===== config.mk =====
export PLATFORM = asap7
export DESIGN_NAME = mbist_controller
export DESIGN_NICKNAME = d
export VERILOG_FILES = /design/src/rtl/mbist_pkg.sv /design/src/rtl/mbist_addr_counter.sv /design/src/rtl/mbist_controller.sv
export SDC_FILE = /design/constraint.sdc
export NUM_CORES = 1
export LEC_CHECK = 0
export ABC_AREA = 1
export BUFFER_PORTS_ARGS = -buffer_cell BUFx3_ASAP7_75t_R
export CORE_MARGIN = 1
export CORE_UTILIZATION = 45
export CORNER = TC
export CTS_CLUSTER_SIZE = 24
export DETAILED_ROUTE_END_ITERATION = 8
export GPL_TIMING_DRIVEN = 0
export PLACE_DENSITY = 0.81
export SETUP_SLACK_MARGIN = 10.0
export SYNTH_ARGS = -nofsm -noshare
export SYNTH_HDL_FRONTEND = slang
export SYNTH_SLANG_ARGS = --single-unit

===== constraint.sdc =====
# times in ps, capacitances in fF
create_clock -name clk -period 370 [get_ports clk]
set_input_delay 37 -clock clk [delete_from_list [all_inputs] [get_ports clk]]
set_output_delay 37 -clock clk [all_outputs]
set_load 1 [all_outputs]

===== src/rtl/mbist_pkg.sv =====
`default_nettype none
// ============================================================================
// Module      : mbist_pkg
// Description : Shared states, background codes and helpers for the MBIST sequencer.
// Revision    : 1.0 - initial release
// ============================================================================
package mbist_pkg;

    typedef enum logic [3:0] {
        ST_IDLE    = 4'd0,
        ST_M0_W    = 4'd1,
        ST_M1_R    = 4'd2,
        ST_M1_C    = 4'd3,
        ST_M1_W    = 4'd4,
        ST_M2_R    = 4'd5,
        ST_M2_C    = 4'd6,
        ST_M2_W    = 4'd7,
        ST_M3_R    = 4'd8,
        ST_M3_C    = 4'd9,
        ST_NEXT_BG = 4'd10,
        ST_DONE    = 4'd11
    } state_t;

    localparam logic [2:0] PAT_BG0  = 3'b000;
    localparam logic [2:0] PAT_INV0 = 3'b001;
    localparam logic [2:0] PAT_BG1  = 3'b010;
    localparam logic [2:0] PAT_INV1 = 3'b011;
    localparam logic [2:0] PAT_BG2  = 3'b100;
    localparam logic [2:0] PAT_INV2 = 3'b101;

    localparam int NUM_BG = 3;

    // Background index plus inversion flag to the decoder select code.
    function automatic logic [2:0] pat_code(input logic [1:0] bg, input logic inv);
        logic [2:0] code;
        case ({bg, inv})
            3'b000:  code = PAT_BG0;
            3'b001:  code = PAT_INV0;
            3'b010:  code = PAT_BG1;
            3'b011:  code = PAT_INV1;
            3'b100:  code = PAT_BG2;
            3'b101:  code = PAT_INV2;
            default: code = PAT_BG0;
        endcase
        return code;
    endfunction

endpackage
`default_nettype wire


===== src/rtl/mbist_addr_counter.sv =====
`default_nettype none
// ============================================================================
// Module      : mbist_addr_counter
// Description : Up/down address counter with load-low/load-high and end flags.
// Revision    : 1.0 - initial release
// ============================================================================
module mbist_addr_counter #(
    parameter int ADDR_WIDTH = 4
) (
    input  logic                  clk,
    input  logic                  rst_n,
    input  logic                  load_lo,
    input  logic                  load_hi,
    input  logic                  inc,
    input  logic                  dec,
    output logic [ADDR_WIDTH-1:0] addr,
    output logic                  at_min,
    output logic                  at_max
);

    logic [ADDR_WIDTH-1:0] r_addr;

    always_ff @(posedge clk or negedge rst_n) begin
        if (!rst_n) begin
            r_addr <= '0;
        end else if (load_lo) begin
            r_addr <= '0;
        end else if (load_hi) begin
            r_addr <= '1;
        end else if (inc) begin
            r_addr <= r_addr + ADDR_WIDTH'(1);
        end else if (dec) begin
            r_addr <= r_addr - ADDR_WIDTH'(1);
        end
    end

    assign addr   = r_addr;
    assign at_min = (r_addr == '0);
    assign at_max = (r_addr == '1);

endmodule
`default_nettype wire


===== src/rtl/mbist_controller.sv =====
`default_nettype none
// ============================================================================
// Module      : mbist_controller
// Description : March-test sequencer over three data backgrounds, stop on first fail.
// Revision    : 1.0 - initial release
// ============================================================================
module mbist_controller
    import mbist_pkg::*;
#(
    parameter int ADDR_WIDTH = 4,
    parameter int DATA_WIDTH = 8
) (
    input  logic                  clk,
    input  logic                  rst_n,
    input  logic                  start,
    output logic                  busy,
    output logic                  done,
    output logic                  fail,
    output logic [ADDR_WIDTH-1:0] fail_addr,
    output logic [2:0]            fail_q,
    output logic [2:0]            q,
    input  logic [DATA_WIDTH-1:0] data_t,
    output logic [ADDR_WIDTH-1:0] mem_addr,
    output logic                  mem_we,
    output logic                  mem_re,
    output logic [DATA_WIDTH-1:0] mem_wdata,
    input  logic [DATA_WIDTH-1:0] mem_rdata
);

    localparam logic [1:0] C_LAST_BG = 2'(NUM_BG - 1);

    state_t                r_state;
    state_t                w_state_next;
    logic [1:0]            r_bg;
    logic                  r_done;
    logic                  r_fail;
    logic [ADDR_WIDTH-1:0] r_fail_addr;
    logic [2:0]            r_fail_q;

    logic                  w_load_lo;
    logic                  w_load_hi;
    logic                  w_inc;
    logic                  w_dec;
    logic                  w_at_min;
    logic                  w_at_max;
    logic [ADDR_WIDTH-1:0] w_addr;
    logic                  w_launch;
    logic                  w_compare;
    logic                  w_bg_inc;
    logic                  w_mismatch;
    logic [2:0]            w_q;
    logic                  w_we;
    logic                  w_re;

    mbist_addr_counter #(
        .ADDR_WIDTH (ADDR_WIDTH)
    ) u_addr_counter (
        .clk     (clk),
        .rst_n   (rst_n),
        .load_lo (w_load_lo),
        .load_hi (w_load_hi),
        .inc     (w_inc),
        .dec     (w_dec),
        .addr    (w_addr),
        .at_min  (w_at_min),
        .at_max  (w_at_max)
    );

    // Only feeds next-state and capture logic, never an output directly.
    assign w_mismatch = (mem_rdata != data_t);

    always_comb begin
        w_state_next = r_state;
        w_load_lo    = 1'b0;
        w_load_hi    = 1'b0;
        w_inc        = 1'b0;
        w_dec        = 1'b0;
        w_launch     = 1'b0;
        w_compare    = 1'b0;
        w_bg_inc     = 1'b0;
        w_q          = PAT_BG0;
        w_we         = 1'b0;
        w_re         = 1'b0;
        case (r_state)
            ST_IDLE, ST_DONE: begin
                if (start) begin
                    w_launch     = 1'b1;
                    w_load_lo    = 1'b1;
                    w_state_next = ST_M0_W;
                end
            end
            ST_M0_W: begin
                w_we = 1'b1;
                w_q  = pat_code(r_bg, 1'b0);
                if (w_at_max) begin
                    w_load_lo    = 1'b1;
                    w_state_next = ST_M1_R;
                end else begin
                    w_inc = 1'b1;
                end
            end
            ST_M1_R: begin
                w_re         = 1'b1;
                w_q          = pat_code(r_bg, 1'b0);
                w_state_next = ST_M1_C;
            end
            ST_M1_C: begin
                w_q          = pat_code(r_bg, 1'b0);
                w_compare    = 1'b1;
                w_state_next = w_mismatch ? ST_DONE : ST_M1_W;
            end
            ST_M1_W: begin
                w_we = 1'b1;
                w_q  = pat_code(r_bg, 1'b1);
                if (w_at_max) begin
                    w_load_hi    = 1'b1;
                    w_state_next = ST_M2_R;
                end else begin
                    w_inc        = 1'b1;
                    w_state_next = ST_M1_R;
                end
            end
            ST_M2_R: begin
                w_re         = 1'b1;
                w_q          = pat_code(r_bg, 1'b1);
                w_state_next = ST_M2_C;
            end
            ST_M2_C: begin
                w_q          = pat_code(r_bg, 1'b1);
                w_compare    = 1'b1;
                w_state_next = w_mismatch ? ST_DONE : ST_M2_W;
            end
            ST_M2_W: begin
                w_we = 1'b1;
                w_q  = pat_code(r_bg, 1'b0);
                if (w_at_min) begin
                    w_load_hi    = 1'b1;
                    w_state_next = ST_M3_R;
                end else begin
                    w_dec        = 1'b1;
                    w_state_next = ST_M2_R;
                end
            end
            ST_M3_R: begin
                w_re         = 1'b1;
                w_q          = pat_code(r_bg, 1'b0);
                w_state_next = ST_M3_C;
            end
            ST_M3_C: begin
                w_q       = pat_code(r_bg, 1'b0);
                w_compare = 1'b1;
                if (w_mismatch) begin
                    w_state_next = ST_DONE;
                end else if (w_at_min) begin
                    w_state_next = ST_NEXT_BG;
                end else begin
                    w_dec        = 1'b1;
                    w_state_next = ST_M3_R;
                end
            end
            ST_NEXT_BG: begin
                if (r_bg == C_LAST_BG) begin
                    w_state_next = ST_DONE;
                end else begin
                    w_bg_inc     = 1'b1;
                    w_load_lo    = 1'b1;
                    w_state_next = ST_M0_W;
                end
            end
            default: w_state_next = ST_IDLE;
        endcase
    end

    always_ff @(posedge clk or negedge rst_n) begin
        if (!rst_n) begin
            r_state     <= ST_IDLE;
            r_bg        <= 2'd0;
            r_done      <= 1'b0;
            r_fail      <= 1'b0;
            r_fail_addr <= '0;
            r_fail_q    <= PAT_BG0;
        end else begin
            r_state <= w_state_next;
            // A launch from DONE drops done on the same edge the test restarts.
            r_done  <= (r_state == ST_DONE) && !start;
            if (w_launch) begin
                r_bg        <= 2'd0;
                r_fail      <= 1'b0;
                r_fail_addr <= '0;
                r_fail_q    <= PAT_BG0;
            end else begin
                if (w_bg_inc) begin
                    r_bg <= r_bg + 2'd1;
                end
                if (w_compare && w_mismatch) begin
                    r_fail      <= 1'b1;
                    r_fail_addr <= w_addr;
                    r_fail_q    <= w_q;
                end
            end
        end
    end

    assign busy      = (r_state != ST_IDLE) && (r_state != ST_DONE);
    assign done      = r_done;
    assign fail      = r_fail;
    assign fail_addr = r_fail_addr;
    assign fail_q    = r_fail_q;
    assign q         = w_q;
    assign mem_addr  = w_addr;
    assign mem_we    = w_we;
    assign mem_re    = w_re;
    assign mem_wdata = data_t;

endmodule
`default_nettype wire


Word level (Yosys, flattened, before mapping)
Cells that the tools add are included.

$add $sub $neg: 3. Multipliers: 0. Divide/modulo/power cells: 0. Order comparisons: 0. Eq/ne operators: 18. Shift-type cells: 0. Mux-type cells: 41. Bitwise gates (word level): 0. Reduce and logical (&&, ||, !) cells: 19.

Operators with widths (count): $mux 4 (12); $pmux 4 s11 (1); $eq 4x4->1 const B (5); $eq 4x3->1 const B (4); $mux 1 (15); $pmux 3 s2 (2); $reduce_or 3->1 (4); $mux 3 (3); $pmux 3 s3 (1); $eq 4x2->1 const B (2); $logic_not 4->1 (2); $mux 2 (4); $ne 8x8->1 (1); $reduce_bool 4->1 (2); $reduce_or 6->1 (1); $add 4x1->4 const B (1); $eq 4x1->1 const B (1); $ne 4x4->1 const B (1); $pmux 1 s2 (2); $reduce_bool 2->1 (2); $reduce_or 2->1 (2); $sub 4x1->4 const B (1); $logic_and 1x1->1 (3); $pmux 1 s3 (1); 8 further kinds (8).

Flip-flop bits (word level): 19. Latch bits: 0. Bits in writable memories: 0. Memory bits (read-only): 0. Bits of input ports: 19. Output and inout port bits: 27. Word-level logic and storage cells: 88. Memories: 0.

Depth between registers and ports, before layout
Gate-level depths: netlist (run 1).

Depth after elaboration: 8. Gate-level depth with buffers: 10. Gate-level depth less buffers: 10.

Hierarchy
Synthesis (run 1) repeated with hierarchy kept, for this count alone.

Cell total of the unflattened synthesis: 213. Area total of the unflattened synthesis: 26.186 sq um.

Modules (own cells, without submodules): mbist_controller (instances 1, cells an instance 174, area each 21.389 sq um, sequential area each 5.686 sq um); mbist_addr_counter (instances 1, cells an instance 39, area each 4.797 sq um, sequential area each 1.516 sq um).

Least setup slack after synthesis (run 1)
No wires, ideal clock.

Path type: register to register. From: register r_state[3]. To: register u_addr_counter.r_addr[2] (netlist: u_addr_counter.addr[2]). Setup time: 27.4 ps. Arrival: 289.2 ps. Slack: 53.4 ps. Cell stages (with the launch flop): 11. Path buffers: 0. Cells stage by stage: DFFASRHQNx1 INVx3 NOR2x2 NAND2x2 AOI21x1 INVx1 FAx1 XOR2x2 XNOR2x2 NAND2x1 OAI21x1.

Word-level cells in the longest chain between the ends: 6. Elaborated cells on any way between the ends: 17. Those cells by class: eq/ne (6); mux (7); reduce/logical (4).

RTL lines: start, declared (line mbist_controller.sv:32) `state_t r_state;`; start signal, assigned (line mbist_controller.sv:183) `r_state <= w_state_next;`; $eq 4x3->1 / $eq 4x1->1 (equally long branches) (line mbist_controller.sv:84) `case (r_state)`; $reduce_or 2->1 (no source line); $mux 1; $mux 4 (line mbist_addr_counter.sv:30) `end else if (inc) begin`; $mux 4 (line mbist_addr_counter.sv:28) `end else if (load_hi) begin`; $mux 4 (line mbist_addr_counter.sv:26) `end else if (load_lo) begin`; end signal, assigned (line mbist_addr_counter.sv:31) `r_addr <= r_addr + ADDR_WIDTH'(1);`; end signal, assigned (line mbist_addr_counter.sv:33) `r_addr <= r_addr - ADDR_WIDTH'(1);`; end, declared (line mbist_addr_counter.sv:21) `logic [ADDR_WIDTH-1:0] r_addr;`.

Several ways; a longest one is shown, not always the timed one. A chain may end at the register's enable or synchronous reset.

Final worst setup path (run 1)
Ends and elaborated chain as after synthesis.

==> implementation parameters, run 1 <==
Parameter                              Value

Outcome
  Status ... completed

Floorplan
  Core Region ... 50.80 µm²
  Effective utilization at floorplan ... 46.76%
  Row Count ... 26
  Die height ... 9.264 µm
  Die footprint ... 85.82 µm²
  Die span in x ... 9.264 µm
  Count of pins on the block boundary ... 46

Timing
  Fin crit period ... 337.7 ps
  Final setup vio count ... 0
  Fin. max-slew vios ... 0
  Maximum clock skew at final layout ... 4.160 ps
  Final hold viol count ... 0
  Slew of the pin with the lowest slew margin ... 91.18 ps
  Peak Freq ... 2.961 GHz
  Setup TNS ... 0 ps
  Unrepaired setup endpoints after global routing ... false
  Worst slew margin relative to its limit ... 71.51%
  Part of the cycle the worst path needs ... 91.27%

Yosys
  Yosys Warn Count ... 1
  Cells after Synth ... 184
  Number of flip-flops and latches in the synthesized netlist ... 19
  Top cells by area in the synthesized netlist ... DFFASRHQNx1 (30%), OAI21x1 (6.9%), NAND2x1 (5.9%)
  Post-synthesis share of cell area spent on full adders, half adders and majority gates ... 0.8594%
  Register area share after synthesis ... 30.33%
  Fraction of the mapped netlist area in simple logic gates ... 32.04%
  Dominant combinational cell family by area after synthesis ... simple AND/OR/NAND/NOR gates
  Synthesized area per cell ... 0.1291 µm²
  Most used standard cells in the synthesized netlist ... INVx1 (29), DFFASRHQNx1 (19), NAND2x1 (16), NOR2x1 (14), OAI21x1 (14)
  Yosys top cell by area ... DFFASRHQNx1
  Post-synthesis share of cell area spent on xor and xnor gates ... 6.814%
  Share of async-settable or async-resettable flops after synthesis ... 100.0%
  Number of distinct library cell variants in the gate-level netlist after synthesis ... 34
  Cell with the most instances after synthesis ... INVx1
  Summed instance area of the synthesized netlist ... 23.75 µm²
  Share of the synthesized area in compound gates (AO/OA/AOI/OAI) ... 18.54%
  Leading register cell type out of synthesis ... DFFASRHQNx1
  Area share of the largest cell type after synthesis ... 30.33%

Placement
  IO Port Bufs ... 45
  Half-perimeter wire length of the detailed placement result ... 360.6 µm
  Final weighted congestion in routability-driven placement ... 0.5197

Global routing
  Total congestion overflow after global routing ... 0
  Maximum number of pins on one net before global-route repair ... 19
  Wire length of the first global-routing pass ... 702 µm
  Via count of the first global-routing pass ... 1606
  GRT Util Overall ... 6.173%

Worst setup path
  Kind of cell with the highest combined delay on the critical path ... flip-flops
  Data required time of the worst path ... 399 ps
  Kind of start point of the critical path ... flip-flop
  Critical path, cell by cell ... INVx3, NOR2x2, NAND2x2, AOI21x1, INVx1, FAx1, XOR2x2, XNOR2x2, NAND2x1, OAI21x1
  Crit-path max cell delay ... 95 ps
  Endpoint class of the critical path ... flip-flop
  Critical-path cell with the highest stage delay ... DFFASRHQNx1
  Data arrival time of the critical path ... 367 ps
  Type of the worst setup path ... flip-flop to flip-flop
  Largest fanout on the critical path ... 6
  Critical path buffers and inverters ... 2

Pwr
  Peak ir drop on the vdd network ... 4061 µV
  Leak ... 23.16 nW
  Total power per unit cell area ... 17120 nW/µm²

Drt
  # DRC ... 0
  Detailed Route Iter0 Violations ... 13
  Detailed-route via count ... 1617
  Post-detailed-routing wire length ... 411 µm
  Pre-Repair DR Iteration Count ... 2
  Number of nets with antenna violations after detailed routing ... 0
  Detailed-route vias per instance ... 5.284
  Routed length per placed instance ... 1.343 µm
  M3 wirelength from detailed routing ... 199 µm
  M4 Routed Length ... 49 µm
  Sum of routed wire segments on M2 ... 154 µm

Clocking
  TritonCTS Buffers ... 3
  CTS max path bufs ... 2
  Setup bufs post-CTS ... 0
  Clock latency on the worst-skew pair ... 48 ps
  H-tree Lvls ... 1
  Clock tree from TritonCTS ... built
  Sink Count ... 19
  Cell at the root of the clock tree ... BUFx2
  Clock-pin transition on the worst setup and hold timing paths ... 36 ps
  Number of gates resized after cts ... 0

Finish
  Area grow syn2layout ... 28.48%
  Antenna diodes ... 0
  Fraction of layout cells with a size suffix above 1 ... 40.94%
  Total number of nets in the final design ... 275
  Final core utilization ... 60.07%

Flow run
  Max Cap Violations ... 0

Worst hold path
  Hold/Removal Path Class ... primary input to flip-flop
-- sequential cells by signal, indices dropped and copies added, names as in the netlist --
register             count
fail_addr                4
r_state                  4
u_addr_counter.addr      4
fail_q                   3
r_bg                     2
done                     1
fail                     1
-- repair_timing --
| item | CTS | global route |
|---|---|---|
| endpoints found under the hold margin | 19 | 0 |
| endpoints found under the setup margin | 0 | 0 |
| hold buffers | 3 | 0 |
-- cell families (layout without fill, tap and decap cells) --
| logic type | after synthesis | in the layout |
|---|---|---|
| DFF | 19 | 19 |
| and+or+nand+nor | 71 | 71 |
| adders and majority gates | 1 | 1 |
| xor gates and xnor gates | 10 | 10 |
| other | 1 | 19 |
| buffers and inverters | 45 | 97 |
| AOI/OAI and AO/OA | 37 | 37 |
-- where the power goes --
group          internal (mW)  leakage, nW  switching [mW]  total, mW
registers             0.0882         3.06          0.0274      0.116
logic                  0.169         19.8           0.207      0.376
clock network        0.00975        0.307          0.0210     0.0307
total                  0.267         23.2           0.255      0.522
-- metrics by stage --
stage	cells	power [mW]	hold slack, ps	instance area [µm²]	worst slack [ps]
detailed placement	299	0.4954	43.02	29.99	36.52
finish	306	0.5224	1.409	30.52	32.30
CTS	306	0.5256	1.535	30.52	33.49
floorplan	202	0.4262	15.84	24.54	53.41
global placement	299	0.4921	43.03	29.99	37.17
global route	306	0.5433	1.025	30.52	20.70
-- routing by layer --
layer	track usage (%)	part of all wire (%)	vias up
M1	-	-	690
M3	12.48	48	82
M2	12.65	37	834
M5	2.022	1.9	0
M7	0	0	-
M6	0	0	0
M4	2.975	12	11
-- cell type report --
cell class	instances	area, µm²
buffer	11	1.064
clock buffer	3	0.2187
clock inverter	1	0.08748
fill	287	20.28
inverter	34	1.604
multi-input combinational	119	13.84
sequential	19	7.203
tap	52	1.516
tie	19	0.8311
timing repair buffer	48	4.155
-- cells in the final DEF, fill, tap and decap left out, drive strengths merged --
master	synthesis	layout
BUF	11	62
AO22	1	1
AO21	6	6
OA21	1	1
OR2	2	2
XOR2	9	9
AND3	6	6
OR4	1	1
NOR2	20	20
AOI22	2	2
AOI21	5	5
AO221	2	2
NAND3	3	3
XNOR2	1	1
DFFASRHQN	19	19
FA	1	1
INV	34	35
OAI21	14	14
OR3	2	2
NAND2	23	23
AND2	10	10
OAI22	5	5
OA211	1	1
TIEHI	1	19
NOR3	4	4
-- path summary, 6_finish.rpt --
check | startpoint | to | slack (ps) | depth (start not counted)
min reg2reg | fail_addr[3] | fail_addr[3] | 53 | 1
max reg2reg | r_state[3] | u_addr_counter.addr[2] | 32 | 10
max | r_state[3] | u_addr_counter.addr[2] | 32 | 10
min | start | done | 1 | 2
max in group asynchronous | rst_n | fail_q[0] | 303 | 4
min in group asynchronous | rst_n | fail_addr[1] | 14 | 3
(Power assumes the default switching activity.)
==> inputs of run 2 (changes only) <==
- CORE_ASPECT_RATIO: unset -> 2
==> implementation parameters, run 2 (synthesis gave the netlist of run 1 again) <==
Parameter                              Value

Outcome
  Status ... completed

Worst setup path
  Crit-path max cell delay ... 94 ps (about the same)
  Kind of start point of the critical path ... flip-flop
  Largest fanout on the critical path ... 6 (unchanged)
  Data required time of the worst path ... 400 ps (about the same)
  Critical path buffers and inverters ... 2 (unchanged)
  Critical-path cell with the highest stage delay ... DFFASRHQNx1
  Endpoint class of the critical path ... flip-flop
  Data arrival time of the critical path ... 366 ps (about the same)
  Critical path, cell by cell ... INVx3, NOR2x2, NAND2x2, AOI21x1, INVx1, FAx1, XOR2x2, XNOR2x2, NAND2x1, OAI21x1
  Type of the worst setup path ... flip-flop to flip-flop
  Kind of cell with the highest combined delay on the critical path ... flip-flops

Finish
  Total number of nets in the final design ... 276 (+0.36%)
  Most frequent standard cell in the layout excluding fill and tap cells ... BUFx3
  Post-layout instance area ... 31.23 µm² (+2.3%)
  Fraction of layout cells with a size suffix above 1 ... 41.18% (+0.23 points)
  Antenna diodes ... 0 (unchanged)
  Commonest non-fill, non-tap cells in the layout ... BUFx3 (45), INVx1 (29), DFFASRHQNx1 (19), TIEHIx1 (19)
  Area grow syn2layout ... 31.49%

Pwr
  Power share of the clock group ... 5.9% (about the same)
  Combinational cell fraction of total power ... 72.1% (about the same)
  Leak ... 23.23 nW (+0.29%)
  Sequential group share of total power ... 22.0% (about the same)
  Internal power ... 0.2671 mW (about the same)
  Total power per unit cell area ... 16800 nW/µm² (-1.8%)
  Net Sw Power ... 0.2576 mW (+0.86%)
  Peak ir drop on the vdd network ... 7203 µV (+77%)
  Switching share of power ... 49.09% (+0.20 points)

Clocking
  Sink Count ... 19 (unchanged)
  Cell at the root of the clock tree ... BUFx2
  TritonCTS Buffers ... 3 (unchanged)
  Number of gates resized after cts ... 0 (unchanged)
  Hold buffers post-CTS ... 4 (+1)
  Clock-pin transition on the worst setup and hold timing paths ... 36 ps (about the same)
  Clock tree from TritonCTS ... built
  Setup bufs post-CTS ... 0 (unchanged)
  H-tree Lvls ... 1 (unchanged)
  Clock latency on the worst-skew pair ... 49 ps (about the same)
  CTS max path bufs ... 2 (unchanged)

Worst hold path
  Hold/Removal Path Class ... primary input to async pin

Floorplan
  Effective utilization at floorplan ... 46.84% (+0.081 points)
  Core Region ... 50.71 µm² (-0.17%)
  Count of pins on the block boundary ... 46 (unchanged)
  Die span in x ... 7.137 µm (-23%)
  Die footprint ... 87.60 µm² (+2.1%)
  Die height ... 12.27 µm (+32%)
  Row Count ... 37 (+42%)

Timing
  Setup TNS ... 0 ps (unchanged)
  Peak Freq ... 2.980 GHz (+0.64%)
  Slew of the pin with the lowest slew margin ... 90.10 ps (-1.080 ps)
  Unrepaired setup endpoints after global routing ... false
  Part of the cycle the worst path needs ... 90.69% (-0.58 points)
  Fin crit period ... 335.5 ps (-2.151 ps)
  Fin. max-slew vios ... 0 (unchanged)
  Maximum clock skew at final layout ... 4.958 ps (+0.7979 ps)
  Final setup vio count ... 0 (unchanged)
  Final hold viol count ... 0 (unchanged)
  Worst slew margin relative to its limit ... 71.84% (+0.34 points)

Drt
  # DRC ... 0 (unchanged)
  Post-detailed-routing wire length ... 448 µm (+9.0%)
  Routed length per placed instance ... 1.362 µm (+1.4%)
  Detailed Route Iter0 Violations ... 27 (+14)
  Pre-Repair DR Iteration Count ... 2 (unchanged)
  Number of nets with antenna violations after detailed routing ... 0 (unchanged)
  Detailed-route vias per instance ... 5.128 (-3.0%)
  Detailed-route via count ... 1687 (+4.3%)

Placement
  Half-perimeter wire length of the detailed placement result ... 385.1 µm (+6.8%)
  Final weighted congestion in routability-driven placement ... 0.5037 (-3.1%)
  IO Port Bufs ... 45 (unchanged)
  Cell area reported after detailed placement ... 30.63 µm² (+2.1%)

Global routing
  M4 usage ... 2.695% (-0.28 points)
  Global routing usage on M3 ... 16.49% (+4.0 points)
  Grt M2 use ... 10.96% (-1.7 points)
  Total congestion overflow after global routing ... 0 (unchanged)
  Most used routing layer ... M3
  GRT Util Overall ... 6.918% (+0.74 points)
  Wire length of the first global-routing pass ... 767 µm (+9.3%)
  Maximum number of pins on one net before global-route repair ... 17 (-2)
  Via count of the first global-routing pass ... 1733 (+7.9%)

Flow run
  Max Cap Violations ... 0 (unchanged)
==> run 2: changes by cell type in the layout (fill, tap and decap cells not counted), sizes merged <==
cell  delta
BUF      +1
==> run 2: power by group through the flow <==
stage / sequential [mW] / combinational, mW / clock (mW)
after floorplan: 0.114 / 0.312 / 0
after global placement: 0.117 / 0.377 / 0
after detailed placement: 0.118 / 0.379 / 0
after CTS: 0.115 / 0.381 / 0.0318
after global routing: 0.118 / 0.397 / 0.0336
final: 0.115 / 0.378 / 0.0311
==> run 2: cell type report <==
type | instances | area [µm²]
well taps | 74 | 2.158
tie cells | 19 | 0.8311
flip-flops and latches | 19 | 7.203
repair buffers | 49 | 4.228
multi-input cells | 119 | 13.84
clock buffers | 3 | 0.2187
fillers | 291 | 19.48
clock inverters | 1 | 0.08748
inverters | 34 | 1.604
plain buffers | 11 | 1.064
==> run 2: worst reg2reg max path: cells and delay by family, from the launching register on <==
family / cells / stage delay [ps]
AOI/OAI and AO/OA: 2 / 33
xor gates and xnor gates: 2 / 63
DFF: 1 / 94
adders and majority gates: 1 / 21
and+or+nand+nor: 3 / 61
buffers and inverters: 2 / 47
==> run 2: layer usage <==
layer | vias up | wire length [µm]
M1 | 692 | -
M6 | 0 | 0
M5 | 0 | 19
M7 | - | 0
M4 | 17 | 33
M2 | 917 | 127
M3 | 61 | 267
==> run 2: per-stage QoR <==
| step | total power, mW | hold slack (ps) | std cells | utilization, % | worst slack, ps |
|---|---|---|---|---|---|
| 6_report | 0.5247 | 4.074 | 329 | 61.59 | 34.45 |
| 5_1_grt | 0.5478 | 1.080 | 329 | 61.59 | 21.25 |
| 4_1_cts | 0.5281 | 1.809 | 329 | 61.59 | 32.91 |
| 3_5_place_dp | 0.4964 | 43.18 | 321 | 60.41 | 36.23 |
| 3_3_place_gp | 0.4939 | 43.24 | 321 | 60.41 | 36.35 |
| 2_1_floorplan | 0.4262 | 15.84 | 202 | - | 53.41 |
==> run 2: final timing paths <==
check / startpoint / to / slack (ps) / cells past startpoint
min: rst_n / r_state[0] / 4 / 3
min reg2reg: fail_addr[3] / fail_addr[3] / 54 / 1
max: r_state[3] / u_addr_counter.addr[2] / 34 / 10
max reg2reg: r_state[3] / u_addr_counter.addr[2] / 34 / 10
min in group clk: start / done / 17 / 3
max in group asynchronous: rst_n / done / 302 / 4
